File: config.mk
export PLATFORM = asap7
export DESIGN_NAME = seg_scan_ctrl
export DESIGN_NICKNAME = d
export VERILOG_FILES = /design/src/rtl/seg_scan_ctrl.sv
export SDC_FILE = /design/constraint.sdc
export NUM_CORES = 1
export LEC_CHECK = 0
export ABC_AREA = 1
export BUFFER_PORTS_ARGS = -buffer_cell BUFx2_ASAP7_75t_R
export CAP_MARGIN = 25
export CORE_AREA = 1.5 1.5 15.1 15.3
export CORNER = TC
export CTS_CLUSTER_DIAMETER = 40
export DETAILED_ROUTE_END_ITERATION = 8
export DIE_AREA = 0 0 16.6 16.8
export GPL_TIMING_DRIVEN = 0
export PLACE_DENSITY = 0.65
export SKIP_CTS_REPAIR_TIMING = 1
export SYNTH_ARGS = -nofsm -noshare
export SYNTH_HDL_FRONTEND = slang
export SYNTH_SLANG_ARGS = --single-unit
File: constraint.sdc
# times in ps, capacitances in fF
create_clock -name clk -period 660 [get_ports clk]
set_clock_uncertainty 5 [all_clocks]
set_input_delay 0 -clock clk [delete_from_list [all_inputs] [get_ports clk]]
set_output_delay 0 -clock clk [all_outputs]
set_load 1 [all_outputs]
File: src/rtl/seg_scan_ctrl.sv
// seg_scan_ctrl: 8-digit multiplexed seven-segment scanner with dead-time blanking and hex decode.
// Optional blink masking is built only when SEG_BLINK_EN is defined.
module seg_scan_ctrl #(
    parameter int SCAN_DIV  = 12500,
    parameter int BLANK_CYC = 8,
    parameter int BLINK_DIV = 250
) (
    input  logic        clk,
    input  logic        rst,
    input  logic [31:0] digits,
    input  logic [7:0]  blank_mask,
    input  logic [7:0]  dp_mask,
    input  logic [7:0]  blink_mask,
    output logic [7:0]  anode,
    output logic [6:0]  seg,
    output logic        dp,
    output logic        frame_start
);
    localparam int CW = $clog2(SCAN_DIV);
    typedef enum logic {BLANK, SHOW} state_t;
    state_t      state;
    logic [2:0]  idx;
    logic [CW-1:0] cnt;
    logic [31:0] sh_digits;
    logic [7:0]  sh_blank, sh_dp;
    logic        blank_end, show_end, frame, phase_n, on;
    logic [31:0] d_n;
    logic [7:0]  b_n, p_n, k_n;
    logic [3:0]  nib;
    function automatic logic [6:0] hex7(input logic [3:0] v);
        case (v)
            4'h0: hex7 = 7'b1000000;
            4'h1: hex7 = 7'b1111001;
            4'h2: hex7 = 7'b0100100;
            4'h3: hex7 = 7'b0110000;
            4'h4: hex7 = 7'b0011001;
            4'h5: hex7 = 7'b0010010;
            4'h6: hex7 = 7'b0000010;
            4'h7: hex7 = 7'b1111000;
            4'h8: hex7 = 7'b0000000;
            4'h9: hex7 = 7'b0010000;
            4'ha: hex7 = 7'b0001000;
            4'hb: hex7 = 7'b0000011;
            4'hc: hex7 = 7'b1000110;
            4'hd: hex7 = 7'b0100001;
            4'he: hex7 = 7'b0000110;
            default: hex7 = 7'b0001110;
        endcase
    endfunction
    assign blank_end = (state == BLANK) && (cnt == CW'(BLANK_CYC - 1));
    assign show_end  = (state == SHOW) && (cnt == CW'(SCAN_DIV - BLANK_CYC - 1));
    assign frame     = blank_end && (idx == 3'd0);
    // On the frame edge the shadows load on the same clock, so decode from the live inputs
    assign d_n = frame ? digits : sh_digits;
    assign b_n = frame ? blank_mask : sh_blank;
    assign p_n = frame ? dp_mask : sh_dp;
    assign nib = d_n[4*idx +: 4];
    assign on  = ~b_n[idx] & ~(phase_n & k_n[idx]);
`ifdef SEG_BLINK_EN
    localparam int FW = $clog2(BLINK_DIV + 1);
    logic [FW-1:0] fcnt;
    logic          phase;
    logic [7:0]    sh_blink;
    assign k_n     = frame ? blink_mask : sh_blink;
    assign phase_n = (frame && fcnt == FW'(BLINK_DIV)) ? ~phase : phase;
    always_ff @(posedge clk or posedge rst) begin
        if (rst) begin
            fcnt     <= '0;
            phase    <= 1'b0;
            sh_blink <= '0;
        end else if (frame) begin
            fcnt     <= (fcnt == FW'(BLINK_DIV)) ? FW'(1) : fcnt + FW'(1);
            phase    <= phase_n;
            sh_blink <= blink_mask;
        end
    end
`else
    logic unused_blink;
    assign unused_blink = ^blink_mask ^ (BLINK_DIV == 0);
    assign k_n     = 8'h00;
    assign phase_n = 1'b0;
`endif
    always_ff @(posedge clk or posedge rst) begin
        if (rst) begin
            state       <= BLANK;
            idx         <= '0;
            cnt         <= '0;
            sh_digits   <= '0;
            sh_blank    <= '0;
            sh_dp       <= '0;
            anode       <= 8'hFF;
            seg         <= 7'h7F;
            dp          <= 1'b1;
            frame_start <= 1'b0;
        end else begin
            frame_start <= frame;
            if (frame) begin
                sh_digits <= digits;
                sh_blank  <= blank_mask;
                sh_dp     <= dp_mask;
            end
            if (blank_end) begin
                state <= SHOW;
                cnt   <= '0;
                anode <= on ? ~(8'h01 << idx) : 8'hFF;
                seg   <= hex7(nib);
                dp    <= ~(on & p_n[idx]);
            end else if (show_end) begin
                state <= BLANK;
                cnt   <= '0;
                idx   <= idx + 3'd1;
                anode <= 8'hFF;
                seg   <= 7'h7F;
                dp    <= 1'b1;
            end else begin
                cnt <= cnt + CW'(1);
            end
        end
    end
endmodule

==> results of run 1 <==
[routing by layer]
| layer | vias up | GRT usage, % | routed length (um) |
|---|---|---|---|
| M1 | 2492 | - | - |
| M2 | 3578 | 18.6 | 782 |
| M3 | 309 | 15.0 | 959 |
| M4 | 43 | 1.81 | 138 |
| M5 | 0 | 2.32 | 54 |
| M6 | 0 | 0 | 0 |
| M7 | - | 0 | 0 |
[worst max-delay path by stage]
stage                     endpoint     from  slack (ps)  depth (start not counted)
after floorplan             seg[3]   cnt[3]         269                         16
after global placement    anode[4]      rst         200                          2
after detailed placement    seg[3]   cnt[3]         224                         16
after CTS                   seg[3]  cnt[13]         225                         15
after global routing        seg[3]  cnt[13]         206                         15
final                       seg[3]  cnt[13]         222                         15
[flip-flops by register name, indices dropped and copies added (netlist names)]
| name | flops |
|---|---|
| idx | 3 |
| state | 1 |
| seg | 7 |
| sh_blank | 8 |
| sh_dp | 8 |
| sh_digits | 32 |
| dp | 1 |
| cnt | 14 |
| frame_start | 1 |
| anode | 8 |
[per-stage QoR]
step	instance area (um2)	hold WS (ps)	instances	utilization, %
global placement	92.7	21.2	851	50.7
detailed placement	93.5	14.5	853	51.1
global route	107	0.361	1035	58.7
CTS	95.3	-61.0	868	52.1
finish	107	2.00	1035	58.7
floorplan	85.0	2.64	685	-
[critical path, stage by stage, from the launching register on]
cell	delay (ps)
DFFASRHQNx1	86
AND2x2	37
NAND2x2	14
NOR2x2	15
NAND2x2	28
NOR2x2	23
BUFx4f	33
NOR2x1	19
OAI21x1	13
NAND2x1	19
OAI21x1	15
NAND2x2	29
INVx2	27
NOR3x1	20
NOR2x1	14
AOI21x1	14
[layout by cell type, fill, tap and decap left out, types with 8 or more instances in the layout]
master and n:
TIEHIx1 83, AO21x1 28, NAND3x1 19, AND2x2 8, AND3x1 20, AOI21x1 49
AOI22x1 9, OAI21x1 52, BUFx2 244, NAND2x2 11, XOR2x2 10, BUFx4 9
NAND2x1 78, INVx1 86, INVx2 8, NOR2x1 76, DFFASRHQNx1 83
[area by class of cell]
type                    instances  area, um2  share of cell area [%]
multi-input cells             397       42.3                    39.3
flip-flops and latches         83       31.5                    29.3
repair buffers                235       17.7                    16.5
inverters                      95       4.30                    4.00
tie cells                      83       3.63                    3.38
plain buffers                  27       3.40                    3.16
well taps                     100       2.92                    2.71
clock buffers                  12       1.47                    1.37
clock inverters                 3      0.248                   0.231
[where the power goes]
part	internal (mW)	leakage, nW	total (mW)	switching, mW
registers	0.116	14.6	0.119	0.00290
clock network	0.0432	2.14	0.0963	0.0531
logic	0.0256	67.8	0.0527	0.0270
total	0.185	84.5	0.268	0.0830
[cell usage after synthesis (7+ instances only)]
master	count	share of area [%]
INVx1	87	4.7
DFFASRHQNx1	83	39
NAND2x1	78	8.4
NOR2x1	76	8.2
OAI21x1	52	7.4
AOI21x1	49	7.0
AO21x1	28	3.0
AND3x1	20	2.1
NAND3x1	19	3.7
BUFx2	11	0.98
NAND2x2	11	2.0
XOR2x2	10	2.0
AOI22x1	9	1.6
AND2x2	8	0.86
INVx2	8	0.57
NOR2x2	7	1.3
[cell families (layout without fill, tap and decap cells)]
group	Yosys count	count (layout)	share of synthesized area [%]
AOI/OAI and AO/OA	148	148	20.5
other	1	83	0.0537
and+or+nand+nor	239	239	29.4
DFF	83	83	38.6
buffers and inverters	122	372	9.42
xor gates and xnor gates	10	10	1.97
==> run summary, run 1 <==
Place WS: 224 ps
Yosys Warn Count: 1
CTS Buf Count: 9
Root Driver: BUFx4
layout cell share with drive strength beyond 1: 35.4%
H-Tree Depth: 3
startpoint type of the worst setup path: flop
final worst path period need: 438 ps
register area share after synthesis: 38.6%
Mapped Avg Cell Area: 0.135 um2
gr usage total: 7.73%
Synth Flop Type: DFFASRHQNx1
worst hold stages: 5
endpoints failing setup: 0
area growth from synthesis to layout: 31.9%
Final Hold Viols: 0
I/O pin count: 75
final WL: 1940 um
HP Start: dp_mask[4]
max-cap violations: 0
first-pass GRT wire length: 2770 um
fmax: 2280 MHz
Leak: 84.5 nW
IO Port Bufs: 66
worst min-delay path class: in2reg
Initial Util: 44.5%
crit-path max FO: 10
fin nets: 989
Vias: 6422
Tightest Pin Transition: 108 ps
PnR worst setup slack: 222 ps
Worst-path clk slew: 27 ps
GPL Wtd Cong: 0.547
critical path type: reg2reg
WHS Endpoint: sh_dp[4]
CTS tree: built
Core ar.: 183 um2
crit end category: flop
capturing point of the worst reg2reg path: seg[3]
RSZ-0062 raised after global routing: no
WP data required: 702 ps
Pwr Total: 0.268 mW
clk sinks: 83
Worst slew margin: 66.3%
R2R cell count: 15
final max-slew violation count: 0
pin count of the biggest net entering global routing: 43
DRC violations left: 0
R2R Setup Slk: 222 ps
status: finished, final reports clean
drt via density: 6.20
post-route ant nets: 0
number of global-route vias before repair: 5397
Rows: 50
asr flop ratio synth: 100%
Filler cells: 1014
diodes inserted: 0
Die Wd: 16.6 um
Cells after Synth: 603
Max VDD drop: 1.08 mV
mapped cell area: 81.4 um2
PwrDens: 2500 nW/um2
Pre-antenna DRT Iters: 4
clk buf depth: 2
mean routed wirelength per cell: 1.87 um
total global routing overflow: 0
Seq cells post-synth: 83
Die Span Y: 16.8 um
worst path arrival time: 479 ps
Worst-Skew Late Latency: 66 ps
Fin Setup TNS: 0 ps
DP HPWL: 1320 um
Initial DRC Count: 84
post-route clock period utilization: 66.3%
reg2reg start: cnt[13]
Cell variety after synth: 31
die area: 279 um2
Note: power is estimated with default switching activity, not from simulation.
==> inputs of run 2 (changes only) <==
==> config.mk (replaced) <==
export PLATFORM = asap7
export DESIGN_NAME = seg_scan_ctrl
export DESIGN_NICKNAME = d
export VERILOG_FILES = /design/src/rtl/seg_scan_ctrl.sv
export SDC_FILE = /design/constraint.sdc
export NUM_CORES = 1
export LEC_CHECK = 0
export ABC_AREA = 0
export BUFFER_PORTS_ARGS = -buffer_cell BUFx2_ASAP7_75t_R
export CAP_MARGIN = 25
export CORE_AREA = 1.5 1.5 13.8 14
export CORNER = TC
export CTS_CLUSTER_DIAMETER = 40
export DETAILED_ROUTE_END_ITERATION = 8
export DIE_AREA = 0 0 15.3 15.5
export GPL_TIMING_DRIVEN = 0
export PLACE_DENSITY = 0.66
export SKIP_CTS_REPAIR_TIMING = 1
export SYNTH_ARGS = -nofsm -noshare
export SYNTH_HDL_FRONTEND = slang
export SYNTH_SLANG_ARGS = --single-unit
==> constraint.sdc (replaced) <==
# times in ps, capacitances in fF
create_clock -name clk -period 430 [get_ports clk]
set_clock_uncertainty 5 [all_clocks]
set_input_delay 0 -clock clk [delete_from_list [all_inputs] [get_ports clk]]
set_output_delay 0 -clock clk [all_outputs]
set_load 1 [all_outputs]
==> run summary, run 2 <==
wl on M2: 578 um (was 782 um)
clk sinks: 83 (unchanged)
mapped cell area: 66.9 um2 (was 81.4 um2)
clock group share of total power: 36.2% (was 35.9%)
Vias: 5463 (was 6422)
Fin Hold WS: -22.6 ps (was 2.00 ps)
Fin Setup TNS: 0 ps (unchanged)
Cell Int Power: 0.292 mW (was 0.185 mW)
largest reg by FF count: sh_digits (unchanged)
GPL Wtd Cong: 0.566 (was 0.547)
asr flop ratio synth: 100% (unchanged)
Seq pwr share: 45.8% (was 44.5%)
gr usage total: 7.40% (was 7.73%)
Largest regs: sh_digits (32), cnt (14) (unchanged)
final WL: 1560 um (was 1940 um)
GR peak layer: M2 (unchanged)
clk buf depth: 2 (unchanged)
Rows: 45 (was 50)
crit-path max FO: 10 (unchanged)
Final Hold Viols: 15 (was 0)
count leader, synth: DFFASRHQNx1 (was INVx1)
Critical Path Start: cnt[9] (was cnt[13])
status: complete, but fails checks (was finished, final reports clean)
Finished Cell Area: 91.2 um2 (was 107 um2)
Worst-path clk slew: 25 ps (was 27 ps)
DP HPWL: 1090 um (was 1320 um)
area growth from synthesis to layout: 36.3% (was 31.9%)
Cells after Synth: 461 (was 603)
Die Wd: 15.3 um (was 16.6 um)
number of global-route vias before repair: 4490 (was 5397)
fin nets: 826 (was 989)
Pre-antenna DRT Iters: 4 (unchanged)
register area share after synthesis: 47.0% (was 38.6%)
I/O pin count: 75 (unchanged)
violations in the final reports: hold timing
CTS Buf Count: 9 (unchanged)
Setup crit end: seg[3] (unchanged)
worst min-delay path class: in2reg (unchanged)
Switching Power: 0.111 mW (was 0.0830 mW)
Net Sw Frac: 27.5% (was 30.9%)
diodes inserted: 0 (unchanged)
critical path type: reg2reg (unchanged)
R2R cell count: 10 (was 15)
reg2reg start: cnt[9] (was cnt[13])
Core ar.: 149 um2 (was 183 um2)
worst stage delay on the critical path: 74 ps (was 86 ps)
routed wl M3: 788 um (was 959 um)
R2R Setup Slk: 15 ps (was 222 ps)
Worst path top cell family by delay: simple AND/OR/NAND/NOR gates (unchanged)
GRT M2 Usage: 17.1% (was 18.6%)
leading cell type in the layout, fill and taps excluded: BUFx2 (unchanged)
Initial Util: 44.9% (was 44.5%)
capturing point of the worst reg2reg path: seg[3] (unchanged)
Filler cells: 765 (was 1014)
fmax: 2410 MHz (was 2280 MHz)
WP data required: 473 ps (was 702 ps)
Leak: 69.4 nW (was 84.5 nW)
pin count of the biggest net entering global routing: 42 (was 43)
die area: 237 um2 (was 279 um2)
IO Port Bufs: 66 (unchanged)
H-Tree Depth: 3 (unchanged)
startpoint type of the worst setup path: flop (unchanged)
post-route ant nets: 0 (unchanged)
Synth Flop Type: DFFASRHQNx1 (unchanged)
commonest cells after routing, fill and taps aside: BUFx2 (235), DFFASRHQNx1 (83), TIEHIx1 (83) (was BUFx2 (244), INVx1 (86), DFFASRHQNx1 (83), TIEHIx1 (83), NAND2x1 (78))
drt via density: 6.34 (was 6.20)
endpoints failing setup: 0 (unchanged)
max-cap violations: 0 (unchanged)
Post-synth top cells: DFFASRHQNx1 (83), AO21x1 (55), NOR2x1 (45), INVx1 (40), AND2x2 (31) (was INVx1 (87), DFFASRHQNx1 (83), NAND2x1 (78), NOR2x1 (76), OAI21x1 (52))
Synth top area share: 47.0% (was 38.6%)
RSZ-0062 raised after global routing: no (unchanged)
CP bufs+invs: 2 (unchanged)
CP Depth: 10 (was 15)
CP Cell Sequence: AND4x1 -> AND3x1 -> BUFx2 -> AND5x1 -> AOI211x1 -> AO22x2 -> BUFx6f -> OR3x1 -> NAND3x1 -> OA21x2 (was AND2x2 -> NAND2x2 -> NOR2x2 -> NAND2x2 -> NOR2x2 -> BUFx4f -> NOR2x1 -> OAI21x1 -> NAND2x1 -> OAI21x1 -> NAND2x2 -> INVx2 -> NOR3x1 -> NOR2x1 -> AOI21x1)
M4 GRT Util: 1.99% (was 1.81%)
Pwr Total: 0.403 mW (was 0.268 mW)
Cell variety after synth: 37 (was 31)
max reg flops: 32 (unchanged)
Yosys Warn Count: 1 (unchanged)
Die Span Y: 15.5 um (was 16.8 um)
Initial DRC Count: 157 (was 84)
layout cell share with drive strength beyond 1: 43.8% (was 35.4%)
placed inst area: 78.8 um2 (was 93.5 um2)
critical path's slowest cell: DFFASRHQNx1 (unchanged)
Place WS: 17.5 ps (was 224 ps)
M3 usage in global routing: 14.3% (was 15.0%)
first-pass GRT wire length: 2260 um (was 2770 um)
Seq cells post-synth: 83 (unchanged)
Mapped Avg Cell Area: 0.145 um2 (was 0.135 um2)
CTS tree: built (unchanged)
final max-slew violation count: 0 (unchanged)
DRC violations left: 0 (unchanged)
worst hold stages: 4 (was 5)
cell taking the most area after synthesis: DFFASRHQNx1 (unchanged)
crit end category: flop (unchanged)
Worst slew margin: 71.3% (was 66.3%)
worst path arrival time: 458 ps (was 479 ps)
Tightest Pin Transition: 91.7 ps (was 108 ps)
PwrDens: 4420 nW/um2 (was 2500 nW/um2)
Combinational Power Share: 18.0% (was 19.6%)
PnR worst setup slack: 15.0 ps (was 222 ps)
Root Driver: BUFx4 (unchanged)
post-route clock period utilization: 96.5% (was 66.3%)
final worst path period need: 415 ps (was 438 ps)
DR WL M4: 142 um (was 138 um)
mean routed wirelength per cell: 1.82 um (was 1.87 um)
Area contributors post-synth: DFFASRHQNx1 (47%), AO21x1 (7.2%), NOR2x1 (5.9%) (was DFFASRHQNx1 (39%), NAND2x1 (8.4%), NOR2x1 (8.2%))
total global routing overflow: 0 (unchanged)
Max VDD drop: 1.58 mV (was 1.08 mV)
Worst-Skew Late Latency: 65 ps (was 66 ps)
==> run 2: cell types whose count changed after synthesis, moves of 17 or more <==
cell | previous run | this run
AND2x2 | 8 | 31
AO21x1 | 28 | 55
AOI21x1 | 49 | 10
INVx1 | 87 | 40
NAND2x1 | 78 | 28
NAND3x1 | 19 | 2
NOR2x1 | 76 | 45
OAI21x1 | 52 | 6
OR3x1 | 3 | 23
==> run 2: how the worst min path moves through the flow <==
stage | from | endpoint | slack [ps]
floorplan | digits[11] | sh_digits[11] | 3
global placement | digits[28] | sh_digits[28] | 20
detailed placement | rst | sh_digits[14] | 2
CTS | rst | sh_digits[14] | -72
global route | dp_mask[5] | sh_dp[5] | -26
finish | dp_mask[5] | sh_dp[5] | -23
==> run 2: kinds of logic after synthesis <==
logic type,count (synthesis),synth area share (%)
other,1,0.0654
buffers and inverters,71,6.91
AO/OA/AOI/OAI,111,18.2
adder cells (fa/ha/maj),1,0.196
XOR/XNOR,10,2.40
AND/OR/NAND/NOR,184,25.3
flip-flops,83,47.0
==> run 2: routing by layer <==
metal	vias to the layer above	share of wire, %
M7	-	0
M6	0	0
M5	0	3.5
M4	53	9.1
M3	330	50
M2	2974	37
M1	2106	-
==> run 2: per-stage QoR <==
stage	util [%]	instances
2_1_floorplan	-	543
3_3_place_gp	52.3	699
3_5_place_dp	52.9	701
4_1_cts	54.1	715
5_1_grt	61.2	861
6_report	61.2	861
==> run 2: layout make-up <==
class | instances | area (um2) | share of cell area [%]
buffer | 30 | 2.76 | 3.02
multi-input combinational | 306 | 30.8 | 33.8
timing repair buffer | 214 | 16.3 | 17.9
sequential | 83 | 31.5 | 34.5
clock inverter | 1 | 0.0729 | 0.0799
clock buffer | 13 | 1.65 | 1.81
tap | 90 | 2.62 | 2.88
tie | 83 | 3.63 | 3.98
inverter | 41 | 1.90 | 2.08
==> run 2: power by group through the flow <==
stage          logic (mW)  registers [mW]  clock network (mW)
2_1_floorplan      0.0348           0.189                   0
3_3_place_gp       0.0476           0.190                   0
3_5_place_dp       0.0507           0.190                   0
4_1_cts            0.0509           0.185               0.148
5_1_grt            0.0764           0.185               0.155
6_report           0.0726           0.185               0.146
==> run 2: tightest hold or removal path, cell delays in order <==
cell     delay (ps)
BUFx2            15
INVx1             8
AND4x1           29
AOI21x1          11
==> inputs of run 3 (changes only) <==
==> config.mk (replaced) <==
export PLATFORM = asap7
export DESIGN_NAME = seg_scan_ctrl
export DESIGN_NICKNAME = d
export VERILOG_FILES = /design/src/rtl/seg_scan_ctrl.sv
export SDC_FILE = /design/constraint.sdc
export NUM_CORES = 1
export LEC_CHECK = 0
export ABC_AREA = 1
export BUFFER_PORTS_ARGS = -buffer_cell BUFx2_ASAP7_75t_R
export CAP_MARGIN = 25
export CORE_AREA = 1.5 1.5 13.4 13.6
export CORNER = TC
export CTS_CLUSTER_DIAMETER = 40
export DETAILED_ROUTE_END_ITERATION = 8
export DIE_AREA = 0 0 14.9 15.1
export GPL_TIMING_DRIVEN = 0
export PLACE_DENSITY = 0.81
export SKIP_CTS_REPAIR_TIMING = 1
export SYNTH_ARGS = -nofsm -noshare
export SYNTH_HDL_FRONTEND = slang
export SYNTH_SLANG_ARGS = --single-unit
==> run summary, run 3 (synthesis results as in run 1) <==
Seq pwr share: 43.6% (was 45.8%)
GRT M2 Usage: 21.3% (was 17.1%)
R2R Setup Slk: 3 ps (was 15 ps)
mean routed wirelength per cell: 1.91 um (was 1.82 um)
CTS Buf Count: 9 (unchanged)
max-cap violations: 0 (unchanged)
commonest cells after routing, fill and taps aside: BUFx2 (234), INVx1 (83), DFFASRHQNx1 (83), TIEHIx1 (83), NAND2x1 (78) (was BUFx2 (235), DFFASRHQNx1 (83), TIEHIx1 (83))
crit end category: flop (unchanged)
RSZ-0062 raised after global routing: yes (was no)
number of global-route vias before repair: 5453 (was 4490)
PwrDens: 3810 nW/um2 (was 4420 nW/um2)
Switching Power: 0.126 mW (was 0.111 mW)
Worst-Skew Late Latency: 64 ps (was 65 ps)
Largest regs: sh_digits (32), cnt (14) (unchanged)
post-layout util: 78.1% (was 61.2%)
crit-path max FO: 10 (unchanged)
Die Wd: 14.9 um (was 15.3 um)
startpoint type of the worst setup path: flop (unchanged)
worst path arrival time: 468 ps (was 458 ps)
area growth from synthesis to layout: 35.4% (was 36.3%)
fmax: 2340 MHz (was 2410 MHz)
Filler cells: 651 (was 765)
Vias: 6693 (was 5463)
Worst-path clk slew: 26 ps (was 25 ps)
Worst slew margin: 65.7% (was 71.3%)
WP data required: 472 ps (was 473 ps)
clock group share of total power: 36.5% (was 36.2%)
GR peak layer: M2 (unchanged)
Cell Int Power: 0.294 mW (was 0.292 mW)
Die Span Y: 15.1 um (was 15.5 um)
Initial DRC Count: 166 (was 157)
post-route ant nets: 0 (unchanged)
Core ar.: 141 um2 (was 149 um2)
final WL: 2000 um (was 1560 um)
Tightest Pin Transition: 110 ps (was 91.7 ps)
CTS tree: built (unchanged)
placed cells: 841 (was 701)
clk buf depth: 2 (unchanged)
H-Tree Depth: 3 (unchanged)
Root Driver: BUFx4 (unchanged)
Rows: 44 (was 45)
status: finished, final reports clean (was complete, but fails checks)
worst min-delay path class: in2reg (unchanged)
non-filler cells, final: 1042 (was 861)
layout cell share with drive strength beyond 1: 37.8% (was 43.8%)
M4 GRT Util: 1.91% (was 1.99%)
I/O pin count: 75 (unchanged)
Initial Util: 57.7% (was 44.9%)
endpoints failing setup: 0 (unchanged)
Combinational Power Share: 19.9% (was 18.0%)
final worst path period need: 427 ps (was 415 ps)
Pre-antenna DRT Iters: 4 (unchanged)
gr usage total: 9.26% (was 7.40%)
total global routing overflow: 0 (unchanged)
first-pass GRT wire length: 2710 um (was 2260 um)
pin count of the biggest net entering global routing: 46 (was 42)
DRC violations left: 0 (unchanged)
final max-slew violation count: 0 (unchanged)
fin nets: 1008 (was 826)
Final Hold Viols: 0 (was 15)
post-route clock period utilization: 99.2% (was 96.5%)
die area: 225 um2 (was 237 um2)
max reg flops: 32 (unchanged)
IO Port Bufs: 66 (unchanged)
drt via density: 6.42 (was 6.34)
diodes inserted: 0 (unchanged)
DP HPWL: 1270 um (was 1090 um)
Fin Setup TNS: 0 ps (unchanged)
GPL Wtd Cong: 0.575 (was 0.566)
Max VDD drop: 1.57 mV (was 1.58 mV)
M3 usage in global routing: 19.2% (was 14.3%)
critical path type: reg2reg (unchanged)
clk sinks: 83 (unchanged)
Net Sw Frac: 30.1% (was 27.5%)
Leak: 90.6 nW (was 69.4 nW)
leading cell type in the layout, fill and taps excluded: BUFx2 (unchanged)
largest reg by FF count: sh_digits (unchanged)
==> run 3: changes by cell type in the layout (fill, tap and decap cells not counted), sizes merged, moves of 23 or more <==
cell	delta
AO21	-28
NAND2	+61
INV	+55
AND2	-23
AOI21	+39
OAI21	+46
BUF	+37
NOR2	+38
==> run 3: area by class of cell <==
class | count | area [um2] | area share, %
clock buffer | 13 | 1.68 | 1.52
tie | 83 | 3.63 | 3.29
clock inverter | 2 | 0.190 | 0.172
sequential | 83 | 31.5 | 28.5
multi-input combinational | 397 | 43.2 | 39.2
inverter | 95 | 4.36 | 3.95
tap | 88 | 2.57 | 2.33
buffer | 27 | 3.43 | 3.11
timing repair buffer | 254 | 19.7 | 17.9
==> run 3: power by group through the flow <==
stage               combinational [mW]  sequential (mW)  clock (mW)
finish                          0.0837            0.183       0.154
global route                    0.0878            0.184       0.161
CTS                             0.0594            0.183       0.154
detailed placement              0.0591            0.188           0
global placement                0.0555            0.189           0
floorplan                       0.0406            0.188           0
==> run 3: path summary, 6_finish.rpt <==
kind / from / end / cells past startpoint
max: cnt[0] / seg[5] / 16
min: digits[11] / sh_digits[11] / 5
max reg2reg: cnt[0] / seg[5] / 16
min reg2reg: anode[0] / anode[0] / 1
max in group asynchronous: rst / dp / 7
min in group asynchronous: rst / cnt[3] / 6
==> run 3: metal layers <==
layer,share of wire (%),wire [um],vias to the layer above
M7,0,0,-
M6,0,0,0
M5,3.3,65,0
M4,10,209,62
M3,52,1030,505
M2,34,686,3601
M1,-,-,2525
==> run 3: stage by stage <==
step	hold slack [ps]	power [mW]	area (um2)	setup WS [ps]
after floorplan	2.64	0.229	85.0	38.9
after global placement	21.1	0.244	92.4	-19.8
after detailed placement	21.6	0.247	93.3	1.57
after CTS	-51.7	0.397	95.2	-1.57
after global routing	0.0960	0.433	110	-8.17
final	4.45	0.421	110	3.43
==> run 3: worst max-delay path, stage by stage, from the launching register on <==
cell and delay [ps]:
DFFASRHQNx1 79, INVx1 21, NAND2x1 19, NOR2x1 18, NAND2x2 16, NOR2x2 19
BUFx12f 25, BUFx12f 21, AO21x1 27, AOI21x1 15, NOR2x1 19, AOI21x1 19
NOR2x2 28, OAI21x1 24, BUFx3 23, NAND3x1 10, AOI21x1 13
